[config.mk]
export PLATFORM = asap7
export DESIGN_NAME = inst_fetch_queue
export DESIGN_NICKNAME = d
export VERILOG_FILES = /design/src/rtl/inst_fetch_queue.sv
export SDC_FILE = /design/constraint.sdc
export NUM_CORES = 1
export LEC_CHECK = 0
export BUFFER_PORTS_ARGS = -buffer_cell BUFx2_ASAP7_75t_R
export CAP_MARGIN = 20
export CELL_PAD_IN_SITES_DETAIL_PLACEMENT = 1
export CELL_PAD_IN_SITES_GLOBAL_PLACEMENT = 2
export CORE_UTILIZATION = 30
export CORNER = BC
export CTS_CLUSTER_SIZE = 20
export DETAILED_ROUTE_END_ITERATION = 7
export GPL_ROUTABILITY_DRIVEN = 0
export PLACE_DENSITY = 0.63
export SLEW_MARGIN = 20
export SYNTH_ARGS = -nofsm -noshare
export SYNTH_HDL_FRONTEND = slang
export SYNTH_SLANG_ARGS = --single-unit
[constraint.sdc]
# times in ps, capacitances in fF
create_clock -name clk -period 221 [get_ports clk]
set_input_delay 44.2 -clock clk [delete_from_list [all_inputs] [get_ports clk]]
set_output_delay 44.2 -clock clk [all_outputs]
set_load 1 [all_outputs]
[src/rtl/inst_fetch_queue.sv]
// Show-ahead instruction fetch queue between IF and ID.
// Head entry is presented combinationally; data outputs read as zero (NOP) when empty.
module inst_fetch_queue #(
  parameter int unsigned DEPTH      = 8,
  parameter int unsigned ADDR_WIDTH = 32,
  parameter int unsigned INST_WIDTH = 32,
  parameter int unsigned GHR_WIDTH  = 5
) (
  input  logic                     clk,
  input  logic                     rst,
  input  logic                     flush,
  input  logic                     push_en,
  input  logic [ADDR_WIDTH-1:0]    push_pc,
  input  logic [INST_WIDTH-1:0]    push_inst,
  input  logic                     push_branch_taken,
  input  logic [GHR_WIDTH-1:0]     push_pht_index,
  output logic                     full,
  input  logic                     stall_next_stage,
  output logic                     out_valid,
  output logic [ADDR_WIDTH-1:0]    pc_out,
  output logic [INST_WIDTH-1:0]    inst_out,
  output logic                     is_branch_taken_out,
  output logic [GHR_WIDTH-1:0]     pht_index_out,
  output logic [$clog2(DEPTH):0]   count
);

  localparam int unsigned PtrW = $clog2(DEPTH);
  localparam int unsigned CntW = PtrW + 1;

  logic [ADDR_WIDTH-1:0] pc_mem    [DEPTH];
  logic [INST_WIDTH-1:0] inst_mem  [DEPTH];
  logic                  taken_mem [DEPTH];
  logic [GHR_WIDTH-1:0]  pht_mem   [DEPTH];

  logic [PtrW-1:0] rd_ptr_q, rd_ptr_d;
  logic [PtrW-1:0] wr_ptr_q, wr_ptr_d;
  logic [CntW-1:0] count_q, count_d;

  logic push, pop;

  assign full      = (count_q == CntW'(DEPTH));
  assign out_valid = (count_q != '0);
  assign count     = count_q;

  // A pop in the same cycle does not free a slot for a push while full.
  assign push = push_en & ~full;
  assign pop  = out_valid & ~stall_next_stage;

  always_comb begin
    rd_ptr_d = rd_ptr_q;
    wr_ptr_d = wr_ptr_q;
    count_d  = count_q;
    if (flush) begin
      rd_ptr_d = '0;
      wr_ptr_d = '0;
      count_d  = '0;
    end else begin
      if (push) wr_ptr_d = wr_ptr_q + PtrW'(1);
      if (pop)  rd_ptr_d = rd_ptr_q + PtrW'(1);
      case ({push, pop})
        2'b10:   count_d = count_q + CntW'(1);
        2'b01:   count_d = count_q - CntW'(1);
        default: count_d = count_q;
      endcase
    end
  end

  always_ff @(posedge clk) begin
    if (rst) begin
      rd_ptr_q <= '0;
      wr_ptr_q <= '0;
      count_q  <= '0;
    end else begin
      rd_ptr_q <= rd_ptr_d;
      wr_ptr_q <= wr_ptr_d;
      count_q  <= count_d;
    end
  end

  // Storage is never reset; validity comes from count alone.
  always_ff @(posedge clk) begin
    if (push) begin
      pc_mem[wr_ptr_q]    <= push_pc;
      inst_mem[wr_ptr_q]  <= push_inst;
      taken_mem[wr_ptr_q] <= push_branch_taken;
      pht_mem[wr_ptr_q]   <= push_pht_index;
    end
  end

  always_comb begin
    pc_out              = '0;
    inst_out            = '0;
    is_branch_taken_out = 1'b0;
    pht_index_out       = '0;
    if (out_valid) begin
      pc_out              = pc_mem[rd_ptr_q];
      inst_out            = inst_mem[rd_ptr_q];
      is_branch_taken_out = taken_mem[rd_ptr_q];
      pht_index_out       = pht_mem[rd_ptr_q];
    end
  end

endmodule

==> impl_metrics.ini, run 1 <==
[outcome]
status = finished, violations left
violations = slew limit, setup timing

[worst_setup_path]
cp-end-kind = output port
cp-start-kind = flip-flop
crit_fanout = 8
arrival_ps = 285
criticalPathCategory = reg2out
required_ps = 177

[synthesis]
synth_cell_types = 32
synthesis.nets = 3190
yosysSeqAreaShare_pct = 41.6
yosys-top-cells-area = DFFHQNx1 42%, AOI21x1 16%, AO21x1 12%
synth_top_area_cell = DFFHQNx1
synth_top_area_share_pct = 41.6
yosysWarnings = 1
syn_area_per_cell_um2 = 0.129
netlist_area_um2 = 402
ys_seq_elements = 573
syn_inst = 3114

[route]
drtAntennaViolNets = 0
firstDrtPassIters = 4
detailroute.wirelength.m3_um = 6530
dr_wl_m4_um = 750
num_vias = 31477
wire_per_inst_um = 3.33
wl_m2_um = 5320
wirelength_um = 12800
drt-initial-drc-count = 663
drc = 0
via_per_inst = 8.18

[cells_and_area]
diodes = 0
seq_area_um2 = 167
utilization_pct = 35.9
final_cells = 3848
layout-drive-gt1-share_pct = 30.2
nNetsFinal = 3569
n_fill_cell = 7454
multi_input_area_um2 = 199
areaGrowthSynthToFinish_pct = 19.0

[clock_network]
cts-buffers-inserted = 35
cts.clk_slew.worst_paths_ps = 14
clk_path_buf_depth = 3
htreeDepth = 2
clkLatencyLatePin_ps = 77
cts_root_buffer = BUFx8
clock_sinks = 573
cts_tree = done

[floorplanning]
row_count = 135
fp.coreArea_mm2 = 0.00133
io_pins = 151
start_util_pct = 30.1
die_h_um = 38.6
die_w_um = 38.6
die_area_mm2 = 0.00149

[timing]
worst_pin_slew_ps = 362
drv_slew = 22
hold_viol = 0
setup_slack_ps = -108
fin_skew_ps = 9.49
fmax_ghz = 3.04
layout_min_cycle_time_ps = 329
rsz0062_at_grt = yes
slew_headroom_pct = -13.3
period_share_pct = 149
hold_slack_ps = 7.53
setup_viol = 614

[pwr]
powerDensity_mw_per_mm2 = 20300
pwr-share-clk_pct = 30.6
combPwrFrac_pct = 19.0
p_int_w = 0.00709
power.net_switching_w = 0.00264
leakage_nw = 352
switching_share_pct = 27.1
vdd_drop_max_mv = 6.96
p_seq_share_pct = 50.4

[global_routing]
grtUsagem2_pct = 22.2
busiest_layer = M2
grt_usage_pct = 9.34
use_m4_pct = 1.56
grt_overflow = 0
grt_start_max_net_pins = 61
grt_pass1_vias = 28367
grt_pass1_wl_um = 17300
grtUsagem3_pct = 20.1

[place]
port_buffers = 150
placed_cells = 3506
post-dp-hpwl_um = 7610

[worst_hold_path]
hold_class = in2reg

[run]
maxCapViolCount = 0
-- metal layers --
layer	share of wire [%]	up-vias
M7	0	-
M3	51	1341
M1	-	11464
M5	1.7	0
M2	42	18482
M6	0	0
M4	5.8	190
-- cells in the final DEF (no fill, tap or decap), drive strengths merged, types with 2 or more instances in the layout --
master	n
BUF	687
DFFHQN	573
AO21	562
AOI21	561
INV	297
OA211	287
NAND2	283
OR3	143
AND3	76
AND2	18
OR4	3
OA21	3
NOR2	3
OR2	2
-- synth_stat cells, drive strengths merged --
master / n
OR2: 2
BUF: 298
AO22: 1
AOI21: 561
XOR2: 1
OA21: 3
AOI221: 1
AND5: 1
NOR3: 1
NOR2: 3
OA211: 286
AO21: 562
AND3: 76
OAI21: 1
NAND2: 283
INV: 293
DFFHQN: 573
XNOR2: 1
FA: 1
NAND3: 1
OR4: 3
AND4: 1
OR3: 143
AOI211: 1
AND2: 17
-- stage by stage --
| step | instance area (um2) | total power (W) | setup WS (ps) | TNS [ps] |
|---|---|---|---|---|
| floorplan | 402 | 0.00629 | 3.83 | 0 |
| global placement | 423 | 0.00661 | -32.8 | -1360 |
| detailed placement | 423 | 0.00664 | -28.5 | -1428 |
| CTS | 451 | 0.00961 | -109 | -7354 |
| global route | 478 | 0.00998 | -121 | -18681 |
| finish | 478 | 0.00973 | -108 | -14646 |
-- power groups by stage --
stage / Combinational (W) / Sequential (W) / Clock [W]
final: 0.00185 / 0.00491 / 0.00297
after global placement: 0.00158 / 0.00502 / 0
after global routing: 0.00194 / 0.00493 / 0.00312
after detailed placement: 0.00161 / 0.00503 / 0
after CTS: 0.00170 / 0.00490 / 0.00301
after floorplan: 0.00129 / 0.00500 / 0
-- sequential cells by signal, indices dropped and copies added, names as in the netlist, named ones only --
signal,flops
rd_ptr_q,3
inst_mem,256
pht_mem,40
pc_mem,256
count,4
taken_mem,8
wr_ptr_q,3
-- path summary, 6_finish.rpt --
check                      start              end  slack [ps]  depth (start not counted)
hold / removal     push_inst[22]  inst_mem[5][22]           8                          3
setup / recovery       flip-flop     inst_out[10]        -108                          9
setup reg to reg     wr_ptr_q[2]    pc_mem[7][29]         -71                          4
hold reg to reg   inst_mem[7][1]   inst_mem[7][1]          46                          2
-- cell families (layout without fill, tap and decap cells) --
| logic type | after synthesis | in the layout | synth area share [%] |
|---|---|---|---|
| xor+xnor | 2 | 2 | 0.0799 |
| buf+inv | 591 | 985 | 9.46 |
| fa+ha+maj | 1 | 1 | 0.0508 |
| flops | 573 | 573 | 41.6 |
| simple gates | 531 | 532 | 11.7 |
| compound gates | 1416 | 1417 | 37.1 |
-- worst max-delay path, cell delays in order (launching register included) --
cell      delay, ps
DFFHQNx3         52
BUFx12f          16
BUFx12f          16
BUFx6f           17
BUFx6f           16
NAND2x1           6
OA211x2          27
OR3x1            21
AND3x1           16
BUFx2            16
-- what timing repair did --
| item | CTS | global route |
|---|---|---|
| hold endpoints to repair | 562 | 0 |
| pin swaps | 12 | 167 |
| setup endpoints to repair | 152 | 572 |
| setup buffers | 2 | 63 |
| resized for setup | 76 | 274 |
| hold buffers | 161 | 0 |
| cloned | 0 | 63 |
-- cell type report --
cell class	count	area share [%]
Timing Repair Buffer	638	16.0
Clock buffer	49	2.49
Tap cell	338	2.06
Multi-Input combinational cell	1952	41.7
Sequential cell	573	35.0
Inverter	293	2.71
Clock inverter	5	0.156
Note: power is estimated with default switching activity, not from simulation.
==> inputs of run 2 (changes only) <==
--- a/config.mk
+++ b/config.mk
@@ -9,8 +9,10 @@
 export CAP_MARGIN = 20
 export CELL_PAD_IN_SITES_DETAIL_PLACEMENT = 1
 export CELL_PAD_IN_SITES_GLOBAL_PLACEMENT = 2
+export CORE_ASPECT_RATIO = 1.1
 export CORE_UTILIZATION = 30
 export CORNER = BC
+export CTS_BUF_LIST = BUFx4_ASAP7_75t_R BUFx8_ASAP7_75t_R
 export CTS_CLUSTER_SIZE = 20
 export DETAILED_ROUTE_END_ITERATION = 7
 export GPL_ROUTABILITY_DRIVEN = 0
==> run 2 against run 1 <==
  * Largest cell class unchanged
  * The run ends with setup timing unresolved
  * Combinational power is 8% lower
  * Sequential share of layout area is 1.3 points higher
  * Highest routed layer unchanged
  * Setup slack better by 5.4 ps
==> impl_metrics.ini, run 2 (same netlist as run 1, synthesis figures left out) <==
[cells_and_area]
diodes = 0
utilization_pct = 34.7
reg.largest.list = inst_mem x256, pc_mem x256, pht_mem x40
final_cell_mix = 569 x DFFHQNx1, 561 x AOI21x1, 549 x AO21x1
areaGrowthSynthToFinish_pct = 14.7
layout_commonest_cell = DFFHQNx1
multi_input_area_um2 = 197
nNetsFinal = 3487
seq_area_um2 = 167
final_cells = 3810
n_fill_cell = 7406
layout-drive-gt1-share_pct = 28.4

[place]
placed_cells = 3509
dp_slack_ps = -23.8
post-dp-hpwl_um = 7400
port_buffers = 150

[route]
wire_per_inst_um = 3.11
drt-initial-drc-count = 562
num_vias = 30584
drc = 0
firstDrtPassIters = 4
dr_wl_m4_um = 705
detailroute.wirelength.m3_um = 5870
drtAntennaViolNets = 0
wirelength_um = 11900
wl_m2_um = 5020
via_per_inst = 8.03

[outcome]
violations = setup timing
status = finished, violations left

[timing]
layout_min_cycle_time_ps = 324
drv_slew = 0
slew_headroom_pct = 62.9
fmax_ghz = 3.09
rsz0062_at_grt = yes
setup_viol = 110
hold_slack_ps = 10.5
worst_pin_slew_ps = 119
fin_skew_ps = 4.89
period_share_pct = 147
setup_slack_ps = -103
hold_viol = 0

[global_routing]
grt_start_max_net_pins = 65
grt_pass1_wl_um = 17300
grt_usage_pct = 9.37
grt_overflow = 0
grt_pass1_vias = 28555

[floorplanning]
die_h_um = 40.4
start_util_pct = 30.3
row_count = 141
io_pins = 151
die_area_mm2 = 0.00149
fp.coreArea_mm2 = 0.00133
die_w_um = 36.9

[pwr]
p_int_w = 0.00765
leakage_nw = 319
powerDensity_mw_per_mm2 = 22200
totalPowerFinal_w = 0.0102
switching_share_pct = 25.4
vdd_drop_max_mv = 5.14
pwr-share-clk_pct = 35.4
combPwrFrac_pct = 16.7
p_seq_share_pct = 47.9
power.net_switching_w = 0.00260

[clock_network]
cts_tree = done
cts-buffers-inserted = 74
htreeDepth = 3
clock_sinks = 573
cts.clk_slew.worst_paths_ps = 12
clkLatencyLatePin_ps = 72
clk_path_buf_depth = 3
cts_root_buffer = BUFx8

[worst_setup_path]
required_ps = 177
criticalPathCategory = reg2out
crit_fanout = 18
cp-start-kind = flip-flop
cp-end-kind = output port
reg2reg_setup_slack_ps = -16
arrival_ps = 280

[run]
maxCapViolCount = 0

[worst_hold_path]
hold_class = in2reg
run 2: worst paths after layout:
path	startpoint	to	depth (start not counted)
hold / removal	push_inst[0]	inst_mem[6][0]	3
setup reg to reg	count[1]	inst_mem[0][28]	7
setup / recovery	flip-flop	pc_out[20]	8
hold reg to reg	pht_mem[5][2]	pht_mem[5][2]	2
run 2: per-layer routing:
metal | share of wire, % | GRT usage [%] | vias up
M7 | 0 | 0 | -
M5 | 2.2 | 1.79 | 0
M2 | 42 | 22.2 | 17800
M4 | 5.9 | 1.75 | 206
M1 | - | - | 11325
M6 | 0 | 0 | 0
M3 | 50 | 19.6 | 1253
run 2: power by group through the flow:
stage / Sequential [W] / Combinational, W / Clock (W)
3_5_place_dp: 0.00503 / 0.00161 / 0
3_3_place_gp: 0.00502 / 0.00159 / 0
5_1_grt: 0.00493 / 0.00180 / 0.00381
6_report: 0.00491 / 0.00171 / 0.00363
4_1_cts: 0.00491 / 0.00169 / 0.00368
2_1_floorplan: 0.00500 / 0.00129 / 0
run 2: critical path, cell delays in order, from the launching register on:
cell	delay (ps)
DFFHQNx3	56
BUFx12f	19
BUFx3	22
BUFx16f	15
NAND2x1	5
OA211x2	27
OR3x1	21
AND3x1	13
BUFx2	14
run 2: layout make-up:
| class | instances | share of cell area, % |
|---|---|---|
| clock buffers | 118 | 4.06 |
| clock inverters | 4 | 0.0633 |
| inverters | 293 | 2.80 |
| multi-input cells | 1950 | 42.8 |
| flip-flops and latches | 573 | 36.3 |
| well taps | 353 | 2.24 |
| repair buffers | 519 | 11.8 |
run 2: stage by stage:
stage | setup TNS, ps | cell area [um2]
after floorplan | 0 | 402
after global placement | -1118 | 423
after global routing | -8767 | 460
after detailed placement | -1164 | 423
after CTS | -7248 | 454
final | -7052 | 460
run 2: repair_timing:
item / 4_1_cts / 5_1_grt
setup endpoints to repair: 96 / 306
hold endpoints to repair: 562 / 0
hold buffers: 153 / 0
pin swaps: 0 / 12
setup buffers: 0 / 15
resized for setup: 24 / 59
cloned: 1 / 10
==> inputs of run 3 (changes only) <==
--- a/config.mk
+++ b/config.mk
@@ -5,6 +5,7 @@
 export SDC_FILE = /design/constraint.sdc
 export NUM_CORES = 1
 export LEC_CHECK = 0
+export ABC_AREA = 1
 export BUFFER_PORTS_ARGS = -buffer_cell BUFx2_ASAP7_75t_R
 export CAP_MARGIN = 20
 export CELL_PAD_IN_SITES_DETAIL_PLACEMENT = 1
@@ -16,7 +17,7 @@
 export CTS_CLUSTER_SIZE = 20
 export DETAILED_ROUTE_END_ITERATION = 7
 export GPL_ROUTABILITY_DRIVEN = 0
-export PLACE_DENSITY = 0.63
+export PLACE_DENSITY = 0.62
 export SLEW_MARGIN = 20
 export SYNTH_ARGS = -nofsm -noshare
 export SYNTH_HDL_FRONTEND = slang
==> run 3 against run 2 <==
  * Die area decreased by 6.3%
  * Cell area fell by 1.7%
  * Sequential share of layout area is 0.62 points higher
  * Register-to-register slack got worse by 5 ps
  * Critical path depth is 1 lower
  * Global-route usage down 1.0 points
  * Largest power group unchanged
  * The run still ends with setup timing unresolved
==> impl_metrics.ini, run 3 <==
[floorplanning]
io_pins = 151
fp.coreArea_mm2 = 0.00124
die_h_um = 39.1
start_util_pct = 30.1
row_count = 137
die_area_mm2 = 0.00139
die_w_um = 35.7

[worst_setup_path]
rr_startpoint = count[0]
required_ps = 177
crit_fanout = 8
cpMaxStageDelayCell = DFFHQNx3
crit_chain = INVx5, BUFx12f, BUFx4, AO21x1, AND3x1, NOR2x1, BUFx3
endpoint = inst_out[16]
regToRegEndpoint = inst_mem[5][10]
arrival_ps = 273
criticalPathCategory = reg2out
r2r.worst_path.cells = 12
cp-start-kind = flip-flop
reg2reg_setup_slack_ps = -20
cp-end-kind = output port
max_stage_delay_ps = 60

[timing]
slew_headroom_pct = 76.0
hold_viol = 0
rsz0062_at_grt = yes
drv_slew = 0
fmax_ghz = 3.15
setup_slack_ps = -96.4
worst_pin_slew_ps = 76.9
setup_viol = 597
period_share_pct = 144
fin_skew_ps = 4.13
hold_slack_ps = 8.31
layout_min_cycle_time_ps = 317

[synthesis]
synth_cell_types = 21
ys_seq_elements = 573
syn_inst = 2850
syn_area_per_cell_um2 = 0.132
yosysSeqAreaShare_pct = 44.6
synth_top_area_share_pct = 44.6
yosysWarnings = 1
yosys-top-cells-count = 644 x NAND2x1, 573 x DFFHQNx1, 564 x OA21x2
synthesis.nets = 2926
synth_most_common_cell = NAND2x1
yosys-top-cells-area = DFFHQNx1 45%, OA21x2 15%, NAND2x1 15%
netlist_area_um2 = 375
async_reset_ff_share_pct = 0
synth_top_flop_cell = DFFHQNx1
synth_top_area_cell = DFFHQNx1

[route]
wire_per_inst_um = 2.84
num_vias = 26849
drtAntennaViolNets = 0
drt-initial-drc-count = 428
firstDrtPassIters = 4
wirelength_um = 10400
drc = 0
via_per_inst = 7.36

[cells_and_area]
areaGrowthSynthToFinish_pct = 20.8
multi_input_area_um2 = 191
seq_area_um2 = 167
layout-drive-gt1-share_pct = 39.9
final_cell_mix = 602 x NAND2x1, 570 x DFFHQNx1, 564 x OA21x2
utilization_pct = 36.4
layout_commonest_cell = NAND2x1
n_fill_cell = 6962
diodes = 0
nNetsFinal = 3330
reg.largest.list = inst_mem x256, pc_mem x256, pht_mem x40

[global_routing]
grt_pass1_wl_um = 14800
grt_pass1_vias = 25558
grt_start_max_net_pins = 34
grt_usage_pct = 8.35
grt_overflow = 0

[clock_network]
cts-buffers-inserted = 73
cts_tree = done
cts.clk_slew.worst_paths_ps = 13
clk_path_buf_depth = 3
clock_sinks = 573
cts_root_buffer = BUFx8
htreeDepth = 3
clkLatencyLatePin_ps = 71

[place]
port_buffers = 150
post-dp-hpwl_um = 6570

[outcome]
violations = setup timing
status = finished, violations left

[worst_hold_path]
holdPathStages = 3
hold_class = in2reg

[pwr]
vdd_drop_max_mv = 6.26
leakage_nw = 352
powerDensity_mw_per_mm2 = 21900
totalPowerFinal_w = 0.00990

[run]
maxCapViolCount = 0
run 3: changes by cell type in the layout (fill, tap and decap cells not counted), moves of 77 or more:
| cell | previous run | this run |
|---|---|---|
| OA21x2 | 3 | 564 |
| AOI21x1 | 561 | 5 |
| NAND2x1 | 280 | 602 |
| OA211x2 | 286 | 0 |
| INVx1 | 288 | 13 |
| OR3x1 | 143 | 0 |
| NOR2x1 | 1 | 80 |
| OAI21x1 | 1 | 78 |
run 3: worst min path at each step:
stage	from	to	slack [ps]
after floorplan	rd_ptr_q[2]	flip-flop	41
after global placement	rd_ptr_q[2]	flip-flop	42
after detailed placement	rd_ptr_q[2]	flip-flop	43
after CTS	push_pc[21]	pc_mem[5][21]	0.2
after global routing	push_pc[21]	pc_mem[5][21]	3
final	push_pc[21]	pc_mem[5][21]	8
run 3: layout make-up:
class,count,share of cell area [%]
clock inverters,8,0.113
inverters,19,0.238
multi-input cells,2022,42.1
repair buffers,565,14.1
well taps,343,2.21
clock buffers,118,4.30
flip-flops and latches,573,36.9
run 3: metal layers:
layer,track usage [%],vias up,wire length [um]
M1,-,10435,-
M5,1.68,0,215
M2,20.0,15444,4520
M4,1.82,175,550
M6,0,0,0
M3,17.1,795,5080
M7,0,-,0
run 3: where the power goes:
part,switching [W],internal (W)
Combinational,0.000678,0.000870
Clock,0.00149,0.00225
Sequential,0.000223,0.00439
Total,0.00239,0.00751
run 3: what timing repair did:
item	CTS	global route
setup endpoints to repair	113	495
pin swaps	7	19
hold endpoints to repair	560	0
cloned	8	31
hold buffers	99	0
resized for setup	81	161
setup buffers	20	40
run 3: worst max-delay path: cells and delay by family, from the launching register on:
kind                   cells  cell delay, ps
AND/OR/NAND/NOR            2              35
flip-flops                 1              60
buffers and inverters      4              76
AO/OA/AOI/OAI              1              18
run 3: cells by family (layout without fill, tap and decap cells):
logic type | Yosys count | in the layout | share of synthesized area, %
compound gates | 1208 | 1208 | 31.0
simple gates | 812 | 812 | 19.1
flops | 573 | 573 | 44.6
buf+inv | 255 | 710 | 5.20
fa+ha+maj | 1 | 1 | 0.0545
xor+xnor | 1 | 1 | 0.0428
run 3: through the flow:
| step | std cells | worst slack [ps] | setup TNS (ps) | cell area, um2 |
|---|---|---|---|---|
| 2_1_floorplan | 2850 | -0.409 | -12.3 | 375 |
| 3_3_place_gp | 3327 | -23.4 | -1181 | 405 |
| 3_5_place_dp | 3327 | -23.3 | -1310 | 405 |
| 4_1_cts | 3579 | -101 | -6864 | 439 |
| 5_1_grt | 3648 | -110 | -16438 | 453 |
| 6_report | 3648 | -96.4 | -10567 | 453 |
